==> config.mk <==
export PLATFORM = asap7
export DESIGN_NAME = pc_sequencer
export DESIGN_NICKNAME = d
export VERILOG_FILES = /design/src/rtl/pc_sequencer.sv
export SDC_FILE = /design/constraint.sdc
export NUM_CORES = 1
export LEC_CHECK = 0
export ABC_AREA = 0
export ABC_CLOCK_PERIOD_IN_PS = 445
export BUFFER_PORTS_ARGS = -buffer_cell BUFx2_ASAP7_75t_R
export CAP_MARGIN = 10
export CELL_PAD_IN_SITES_DETAIL_PLACEMENT = 0
export CELL_PAD_IN_SITES_GLOBAL_PLACEMENT = 1
export CORE_ASPECT_RATIO = 0.8
export CORE_MARGIN = 1
export CORE_UTILIZATION = 38
export CORNER = TC
export CTS_BUF_LIST = BUFx8_ASAP7_75t_R
export DETAILED_ROUTE_END_ITERATION = 10
export HOLD_SLACK_MARGIN = 5.0
export PLACE_DENSITY_LB_ADDON = 0.1
export SKIP_CTS_REPAIR_TIMING = 1
export SLEW_MARGIN = 20
export SYNTH_ARGS = -nofsm -noshare
export SYNTH_HDL_FRONTEND = slang
export SYNTH_SLANG_ARGS = --single-unit
==> constraint.sdc <==
# times in ps, capacitances in fF
create_clock -name clk -period 445 [get_ports clk]
set_clock_uncertainty 10 [all_clocks]
set_input_delay 44.5 -clock clk [delete_from_list [all_inputs] [get_ports clk]]
set_output_delay 44.5 -clock clk [all_outputs]
set_load 2 [all_outputs]
==> src/rtl/pc_sequencer.sv <==
// pc_sequencer: next-PC controller for the RV32I fetch stage.
// Owns the PC, drives the instruction-memory request handshake, and
// discards a fetch that a redirect has made stale.
module pc_sequencer #(
    parameter logic [31:0] RESET_VECTOR = 32'h0000_0000,
    parameter logic [31:0] TRAP_VECTOR  = 32'h0000_0100
) (
    input  logic        clk,
    input  logic        reset,
    input  logic        stall,
    input  logic        branch_taken,
    input  logic [31:0] branch_target,
    input  logic        jump,
    input  logic [31:0] jump_target,
    input  logic        trap,
    output logic        imem_req,
    output logic [31:0] imem_addr,
    input  logic        imem_ready,
    input  logic [31:0] imem_rdata,
    output logic        instr_valid,
    output logic [31:0] instr,
    output logic [31:0] instr_pc,
    output logic        misalign
);

    localparam logic [0:0] ST_IDLE = 1'b0;
    localparam logic [0:0] ST_WAIT = 1'b1;

    logic [0:0]  state;
    logic [31:0] pc;
    logic [31:0] pend_pc;
    logic        kill;

    logic        redir;
    logic [31:0] sel_target;
    logic [31:0] target;
    logic        target_misaligned;

    // Pick the redirect target (trap > jump > branch) and word-align it
    always_comb begin
        redir      = trap | jump | branch_taken;
        sel_target = branch_target;
        if (jump) begin
            sel_target = jump_target;
        end
        if (trap) begin
            sel_target = TRAP_VECTOR;
        end
        target            = {sel_target[31:2], 2'b00};
        target_misaligned = redir & ~trap & (sel_target[1:0] != 2'b00);
    end

    assign imem_req  = (state == ST_WAIT);
    assign imem_addr = pc;

    // Fetch FSM: PC update, stale-fetch cancellation and instruction delivery
    always_ff @(posedge clk) begin
        if (reset) begin
            state       <= ST_IDLE;
            pc          <= RESET_VECTOR;
            pend_pc     <= RESET_VECTOR;
            kill        <= 1'b0;
            instr_valid <= 1'b0;
            instr       <= 32'h0000_0000;
            instr_pc    <= 32'h0000_0000;
            misalign    <= 1'b0;
        end else begin
            instr_valid <= 1'b0;
            misalign    <= target_misaligned;
            case (state)
                ST_IDLE: begin
                    if (redir) begin
                        pc <= target;
                    end else if (!stall) begin
                        state <= ST_WAIT;
                    end
                end
                ST_WAIT: begin
                    if (!imem_ready) begin
                        if (redir) begin
                            pend_pc <= target;
                            kill    <= 1'b1;
                        end
                    end else begin
                        if (!kill && !redir) begin
                            instr_valid <= 1'b1;
                            instr       <= imem_rdata;
                            instr_pc    <= pc;
                        end
                        if (redir) begin
                            pc <= target;
                        end else if (kill) begin
                            pc <= pend_pc;
                        end else begin
                            pc <= pc + 32'd4;
                        end
                        kill  <= 1'b0;
                        state <= stall ? ST_IDLE : ST_WAIT;
                    end
                end
                default: begin
                    state <= ST_IDLE;
                end
            endcase
        end
    end

endmodule

==> results of run 1 <==
-- cell families (layout without fill, tap and decap cells) --
group	count (synthesis)	in the layout	synth area share (%)
other cells	1	4	0.04250
compound gates	253	253	30.26
flops	126	126	35.70
simple gates	249	249	22.20
buf+inv	192	367	10.85
xor+xnor	6	6	0.9351
-- per-stage QoR --
step | total power [uW] | std cells | worst slack (ps) | utilization (%)
CTS | 778.5 | 1112 | 85.01 | 45.29
floorplan | 442.7 | 830 | 118.6 | -
finish | 774.8 | 1113 | 79.32 | 45.32
global placement | 474.2 | 1080 | 82.30 | 43.59
global route | 793.7 | 1113 | 67.99 | 45.32
detailed placement | 474.3 | 1080 | 80.93 | 43.59
-- worst max-delay path: stages (launching register included) --
cell	delay, ps
DFFHQNx1	80
NOR2x1	39
AO21x1	32
OR3x1	80
BUFx3	58
NAND2x1	17
OA211x2	28
-- power breakdown --
| group | switching (uW) | internal [uW] | leakage (uW) |
|---|---|---|---|
| clock network | 148 | 164 | 0.00600 |
| logic | 54.1 | 51.3 | 0.0839 |
| registers | 10.1 | 347 | 0.0277 |
| total | 212 | 563 | 0.118 |
-- layout make-up --
cell class | instances | area [um^2] | area share (%)
Multi-Input combinational cell | 508 | 54.95 | 45.30
Sequential cell | 126 | 36.74 | 30.29
Timing Repair Buffer | 221 | 16.74 | 13.80
Inverter | 114 | 5.001 | 4.123
Clock buffer | 20 | 3.499 | 2.885
Tap cell | 108 | 3.149 | 2.596
Clock inverter | 12 | 1.050 | 0.8654
Tie cell | 4 | 0.1750 | 0.1442
-- metal layers --
metal | track usage, % | up-vias
M7 | 0 | -
M6 | 0 | 0
M5 | 2.131 | 0
M4 | 4.085 | 101
M3 | 13.92 | 529
M2 | 26.68 | 4397
M1 | - | 3182
-- cells in the mapped netlist --
master / count / area [um^2]
AND4x1: 4 / 0.4082
OR4x2: 1 / 0.1166
AOI21x1: 21 / 2.449
AO31x2: 5 / 1.166
OA21x2: 35 / 3.572
OR5x1: 7 / 0.8165
TIELOx1: 1 / 0.04374
DFFHQNx1: 126 / 36.74
AO22x1: 1 / 0.1312
NAND3x1: 1 / 0.1604
AO221x1: 11 / 1.604
OAI21x1: 18 / 2.100
OR2x2: 38 / 3.324
AO32x1: 4 / 0.4666
BUFx4f: 5 / 0.5832
AO21x1: 30 / 2.624
OR4x1: 11 / 1.123
INVx1: 114 / 4.986
XNOR2x2: 5 / 0.8019
AND2x2: 45 / 3.937
BUFx6f: 3 / 0.4374
OR2x4: 3 / 0.3499
NAND2x1: 54 / 4.724
OA31x2: 2 / 0.4374
BUFx2: 66 / 4.811
AND3x1: 13 / 1.137
AOI211x1: 20 / 3.499
OR3x1: 49 / 4.287
OA211x2: 97 / 11.31
AND5x1: 3 / 0.3499
NOR3x1: 5 / 0.8019
XOR2x2: 1 / 0.1604
NOR2x1: 15 / 1.312
OA33x2: 1 / 0.1458
AOI221x1: 8 / 1.633
BUFx3: 4 / 0.3499
-- state kept, by name (all words and copies together) (netlist names) --
name	flops
imem_addr	30
pend_pc	30
imem_req	1
instr_pc	30
kill	1
instr	32
instr_valid	1
misalign	1
-- path summary, 6_finish.rpt --
kind / start / to / slack, ps / depth (start not counted)
worst max-delay path: imem_req$_SDFF_PP0_ / instr_pc[17]$_SDFFE_PP0P_ / 79 / 6
worst min-delay path: imem_ready / kill$_SDFFE_PP0P_ / 12 / 3
worst max register to register: imem_req$_SDFF_PP0_ / instr_pc[17]$_SDFFE_PP0P_ / 79 / 6
worst min register to register: pend_pc[2]$_SDFFE_PP0P_ / pend_pc[2]$_SDFFE_PP0P_ / 47 / 1
==> flow_summary.yaml, run 1 <==
clock_network:
  cts_buffer_depth: 2
  clock-sinks: 126
  root_buffer: "BUFx8"
  cts_made_buffers: 17
  worstSkewPairLatency_ps: 66
  clk_pin_slew_ps: 16
  cts_tree: "done"
  htreeDepth: 4
synth:
  synth_cells: 827
  ys_types: 36
  synth-seq-cells: 126
  seq_area_frac_synth_pct: 35.70
  syn-cell-area_um2: 102.9
  syn_area_per_cell_um2: 0.1244
  ys_warn_count: 1
sta:
  fmax_ghz: 2.735
  finalMaxSlewViolations: 0
  tightest_slew_ps: 151.5
  rsz0062_at_grt: "no"
  fin_tns_setup_ps: 0
  hold_slack_ps: 11.80
  max_slew_margin_pct: 52.64
  fin_crit_ps: 365.7
  finalHoldViolations: 0
  finalCritPeriodShare_pct: 82.18
  finalSetupViolations: 0
final_layout:
  fin_area_um2: 121.3
  final_cell_mix: "198 x BUFx2, 126 x DFFHQNx1, 113 x INVx1"
  areaGrowthSynthToFinish_pct: 17.88
  mostFrequentLayoutCell: "BUFx2"
  antennaDiodeCount: 0
  drive_gt1_share_pct: 48.46
  nets: 1095
  num-fill-cells: 1524
detailed_routing:
  m2Wirelength_mm: 1.327
  dr.max_layer_used: "M5"
  detail-route-antenna-nets: 0
  viasPerCell: 7.376
  firstDrtPassIters: 6
  wl_m4_um: 293
  drt-initial-drc-count: 179
  dr_wl_m3_um: 983
  wl_per_cell_um: 2.412
  via_count: 8209
  drc: 0
  wl_mm: 2.684
floorplanning:
  die_height_um: 16.72
  start_util_pct: 38.44
  core_um2: 267.7
  ios: 202
  die_w_um: 20.40
  num_rows: 54
  dieArea_um2: 341.0
global_route:
  grt_pass1_vias: 7186
  grt.total_usage_pct: 9.402
  grt_pass1_wl_mm: 4.020
  overflow: 0
  grt_max_degree: 58
worst_hold_path:
  hold_class: "in2reg"
pwr:
  irDropWorstVdd_v: 0.002510
  p_per_area_mw_per_mm2: 6387
  p_leak_uw: 0.1176
placement:
  io_buffers: 197
  place.gp.congestion: 0.5583
  place_area_um2: 116.7
  dpl.hpwl_mm: 1.934
status:
  status: "finished, final reports clean"
setup_path:
  endpoint_kind: "register"
  cp.required_ps: 484
  cp_data_arrival_time_ps: 405
  critPathMaxFanout: 17
  crit_type: "reg2reg"
  critPathLaunchType: "register"
run:
  drv_cap: 0
Power figures use the tool's default switching activity.
==> inputs of run 2 (changes only) <==
- ABC_AREA: 0 -> 1
- ABC_CLOCK_PERIOD_IN_PS: 445 -> 310
- clock period: 445 -> 310 ps (I/O delays scaled with it)
==> flow_summary.yaml, run 2 <==
status:
  status: "finished, final reports clean"
setup_path:
  critPathMaxStageDelay_ps: 66
  r2r_end: "imem_addr[22]$_SDFFE_PP0P_"
  ff2ff_setup_slack_ps: 25
  r2r_cells: 8
  critPathMaxFanout: 8
  cp_data_arrival_time_ps: 324
  r2r-start: "imem_addr[5]$_SDFFE_PP0P_"
  cp.required_ps: 349
  critPathLaunchType: "register"
  crit_chain: "NOR2x1, NAND2x2, NOR2x2, AND2x2, NAND2x1, AND2x2, OAI21x1, AOI21x1"
  endpoint_kind: "register"
  slowest_stage: "DFFHQNx1"
  crit_type: "reg2reg"
  cpMostUsedCell: "AND2x2"
placement:
  dpl.hpwl_mm: 1.923
  post-place-cells: 1123
  io_buffers: 197
  place.gp.congestion: 0.5615
clock_network:
  htreeDepth: 4
  cts_made_buffers: 17
  cts_tree: "done"
  clock-sinks: 126
  clk_pin_slew_ps: 17
  root_buffer: "BUFx8"
  worstSkewPairLatency_ps: 63
  cts_buffer_depth: 2
final_layout:
  final_cells: 1253
  nets: 1235
  largest_reg_flops: 32
  mostFrequentLayoutCell: "BUFx2"
  drive_gt1_share_pct: 45.41
  largest-register: "instr"
  antennaDiodeCount: 0
  final_cell_mix: "295 x BUFx2, 126 x DFFHQNx1, 112 x INVx1"
  areaGrowthSynthToFinish_pct: 25.93
  post-route-util_pct: 48.73
global_route:
  grt_pass1_wl_mm: 3.865
  overflow: 0
  grt_max_degree: 60
  grt.total_usage_pct: 8.932
  grt_pass1_vias: 6966
synth:
  seq_area_frac_synth_pct: 35.36
  synth_ff_type: "DFFHQNx1"
  syn-cell-area_um2: 103.9
  synthTopCellsByArea: "DFFHQNx1 35%, AOI21x1 9.0%, NAND2x1 8.2%"
  synthTopCellsByCount: "126 x DFFHQNx1, 113 x INVx1, 97 x NAND2x1"
  synth-seq-cells: 126
  ys_warn_count: 1
  syn_area_per_cell_um2: 0.1212
  synth_largest_area_cell: "DFFHQNx1"
  yosysTopAreaCellShare_pct: 35.36
  synth_cells: 857
  synthMostInstantiatedCell: "DFFHQNx1"
  async_reset_ff_share_pct: 0
  ys_types: 29
pwr:
  irDropWorstVdd_v: 0.003233
  total_power_uw: 1141
  p_per_area_mw_per_mm2: 8717
  p_leak_uw: 0.1217
floorplanning:
  start_util_pct: 38.70
  ios: 202
  dieArea_um2: 343.9
  num_rows: 54
  die_height_um: 16.79
  core_um2: 268.5
  die_w_um: 20.49
detailed_routing:
  viasPerCell: 6.626
  detail-route-antenna-nets: 0
  wl_m4_um: 262
  drt-initial-drc-count: 121
  dr_wl_m3_um: 997
  wl_mm: 2.605
  firstDrtPassIters: 3
  dr.max_layer_used: "M5"
  drc: 0
  via_count: 8302
  wl_per_cell_um: 2.079
  m2Wirelength_mm: 1.285
sta:
  hold_slack_ps: 7.161
  finalMaxSlewViolations: 0
  rsz0062_at_grt: "no"
  fin_crit_ps: 284.8
  fmax_ghz: 3.512
  finalHoldViolations: 0
  max_slew_margin_pct: 59.73
  tightest_slew_ps: 128.9
  fin_tns_setup_ps: 0
  finalCritPeriodShare_pct: 91.86
  finalSetupViolations: 0
worst_hold_path:
  holdPathEnd: "instr[11]$_SDFFE_PP0P_"
  min_path_cells: 3
  hp-start: "imem_rdata[11]"
  hold_class: "in2reg"
run:
  drv_cap: 0
## run 2: cell count changes after synthesis, sizes merged, moves of 31 or more
cell / change
AO21: +53
OR2: -41
NOR2: +40
OAI21: +31
OA211: -32
AOI21: +59
NAND2: +44
OR3: -42
## run 2: through the flow
stage	area, um^2	setup WS (ps)
after floorplan	104.0	24.75
after detailed placement	118.8	21.55
after CTS	123.7	25.44
after global routing	130.8	14.13
final	130.8	25.24
after global placement	118.8	26.90
## run 2: layer usage
| metal | up-vias | GRT usage [%] |
|---|---|---|
| M2 | 4429 | 25.82 |
| M4 | 67 | 3.644 |
| M1 | 3376 | - |
| M3 | 430 | 13.03 |
| M5 | 0 | 2.045 |
| M7 | - | 0 |
| M6 | 0 | 0 |
## run 2: power breakdown
group / total [uW] / switching [uW] / leakage [uW] / internal (uW)
combinational: 185 / 90.7 / 0.0880 / 94.2
sequential: 513 / 15.8 / 0.0278 / 498
clock: 442 / 221 / 0.00591 / 221
total: 1140 / 328 / 0.122 / 813
## run 2: cell type report
class                      instances  area (um^2)
fill                            1492        137.6
multi-input combinational        548        56.44
sequential                       126        36.74
timing repair buffer             321        24.42
inverter                         114        5.016
clock buffer                      18        3.149
tap                              108        3.149
clock inverter                    14        1.750
tie                                4       0.1750
## run 2: worst max-delay path: cells and delay by family (launching register included)
| kind | cells | cell delay (ps) |
|---|---|---|
| flip-flops | 1 | 66 |
| AND/OR/NAND/NOR | 6 | 170 |
| AO/OA/AOI/OAI | 2 | 23 |
## run 2: kinds of logic after synthesis
logic type	share of synthesized area, %
other	0.04210
AND/OR/NAND/NOR	17.02
AO/OA/AOI/OAI	35.29
flip-flops	35.36
buffers and inverters	10.27
XOR/XNOR	2.007
## run 2: worst max path at each step
stage                                             to                 startpoint  slack (ps)  cells past startpoint
after global placement    imem_addr[22]$_SDFFE_PP0P_  imem_addr[8]$_SDFFE_PP0P_          27                      8
after CTS                 imem_addr[22]$_SDFFE_PP0P_  imem_addr[5]$_SDFFE_PP0P_          25                      8
final                     imem_addr[22]$_SDFFE_PP0P_  imem_addr[5]$_SDFFE_PP0P_          25                      8
after global routing      imem_addr[17]$_SDFFE_PP0P_  imem_addr[5]$_SDFFE_PP0P_          14                      8
after detailed placement      instr[23]$_SDFFE_PP0P_                       jump          22                      6
after floorplan           imem_addr[22]$_SDFFE_PP0P_  imem_addr[2]$_SDFFE_PP0P_          25                      8
==> inputs of run 3 (changes only) <==
- PLACE_DENSITY_LB_ADDON: 0.1 -> 0.2
==> flow_summary.yaml, run 3 (synthesis results as in run 2) <==
sta:
  finalHoldViolations: 0
  fmax_ghz: 3.576
  finalMaxSlewViolations: 0
  max_slew_margin_pct: 59.45
  worst_slack_ps: 30.35
  fin_crit_ps: 279.6
  fin_tns_setup_ps: 0
  finalSetupViolations: 0
  rsz0062_at_grt: "no"
  finalCritPeriodShare_pct: 90.21
  hold_slack_ps: 7.927
  tightest_slew_ps: 129.8
setup_path:
  cp_data_arrival_time_ps: 318
  cpMostUsedCell: "AND2x2"
  critPathMaxFanout: 8
  critPathLaunchType: "register"
  endpoint_kind: "register"
  crit_chain: "NOR2x1, NAND2x2, NOR2x2, AND2x2, NAND2x1, AND2x2, OAI21x1, AOI21x1"
  cp.required_ps: 348
  slowest_stage: "DFFHQNx1"
  crit_type: "reg2reg"
  critPathMaxStageDelay_ps: 57
global_route:
  overflow: 0
  grt_max_degree: 70
  grt_use_m4_pct: 3.552
  grt.busiest_layer: "M2"
  grtUsagem2_pct: 25.47
  grt.total_usage_pct: 8.757
  grt_pass1_vias: 7096
  grt_pass1_wl_mm: 3.825
  use_m3_pct: 12.75
floorplanning:
  num_rows: 54
  dieArea_um2: 343.9
  die_w_um: 20.49
  core_um2: 268.5
  start_util_pct: 38.70
  die_height_um: 16.79
  ios: 202
final_layout:
  num-fill-cells: 1427
  largest-register: "instr"
  largest_reg_flops: 32
  areaGrowthSynthToFinish_pct: 24.85
  final_cell_mix: "285 x BUFx2, 126 x DFFHQNx1, 113 x INVx1"
  drive_gt1_share_pct: 44.75
  mostFrequentLayoutCell: "BUFx2"
  antennaDiodeCount: 0
  nets: 1223
placement:
  place.gp.congestion: 0.5475
  post-place-ws_ps: 27.28
  dpl.hpwl_mm: 1.861
  io_buffers: 197
worst_hold_path:
  hold_class: "in2reg"
detailed_routing:
  drc: 0
  firstDrtPassIters: 4
  dr_wl_m3_um: 943
  wl_m4_um: 270
  m2Wirelength_mm: 1.269
  via_count: 8162
  drt-initial-drc-count: 171
  detail-route-antenna-nets: 0
  viasPerCell: 6.577
  wl_mm: 2.539
  wl_per_cell_um: 2.046
clock_network:
  worstSkewPairLatency_ps: 63
  clk_pin_slew_ps: 17
  cts_buffer_depth: 2
  clock-sinks: 126
  cts_made_buffers: 17
  root_buffer: "BUFx8"
  cts_tree: "done"
  htreeDepth: 4
run:
  drv_cap: 0
pwr:
  p_leak_uw: 0.1191
  irDropWorstVdd_v: 0.003166
  p_per_area_mw_per_mm2: 8681
status:
  status: "finished, final reports clean"
## run 3: changes by cell type in the layout (fill, tap and decap cells not counted)
cell and delta:
BUFx2 -10, BUFx6f -5, BUFx3 +3, INVx3 +2, INVx4 -2, INVx5 +2, INVx6 -2, BUFx8 -1
CKINVDCx5p33 +1, INVx1 +1, INVx2 -1
## run 3: final timing paths
kind                             startpoint                    endpoint  slack (ps)  cells after the start
hold reg to reg    pend_pc[15]$_SDFFE_PP0P_    pend_pc[15]$_SDFFE_PP0P_          42                      1
setup reg to reg  imem_addr[2]$_SDFFE_PP0P_  imem_addr[22]$_SDFFE_PP0P_          30                      8
hold / removal                imem_rdata[3]       instr[3]$_SDFFE_PP0P_           8                      3
setup / recovery  imem_addr[2]$_SDFFE_PP0P_  imem_addr[22]$_SDFFE_PP0P_          30                      8
## run 3: cell type report
cell class,instances,area [um^2],share of cell area (%)
clock inverter,15,1.997,1.540
timing repair buffer,309,23.23,17.90
sequential,126,36.74,28.32
inverter,114,5.016,3.866
tap,108,3.149,2.428
clock buffer,17,2.974,2.293
tie,4,0.1750,0.1349
multi-input combinational,548,56.44,43.51
## run 3: through the flow
step	std cells	util (%)	cell area, um^2	power (uW)
finish	1241	48.32	129.7	1126
global route	1241	48.32	129.7	1159
CTS	1153	45.93	123.3	1115
detailed placement	1121	44.08	118.3	694.9
global placement	1121	44.08	118.3	694.8
floorplan	860	-	104.0	645.2
## run 3: report_power, final
| group | total [uW] | internal [uW] | switching (uW) |
|---|---|---|---|
| clock | 429 | 211 | 218 |
| combinational | 183 | 93.0 | 90.4 |
| sequential | 513 | 498 | 15.4 |
## run 3: routing by layer
layer | up-vias | part of all wire, %
M1 | 3352 | -
M2 | 4309 | 50
M3 | 434 | 37
M4 | 67 | 11
M5 | 0 | 2.2
M6 | 0 | 0
M7 | - | 0
## run 3: worst max-delay path, delay by kind of cell (launching register included)
family	cells	cell delay, ps
flip-flops	1	57
AO/OA/AOI/OAI	2	24
AND/OR/NAND/NOR	6	173
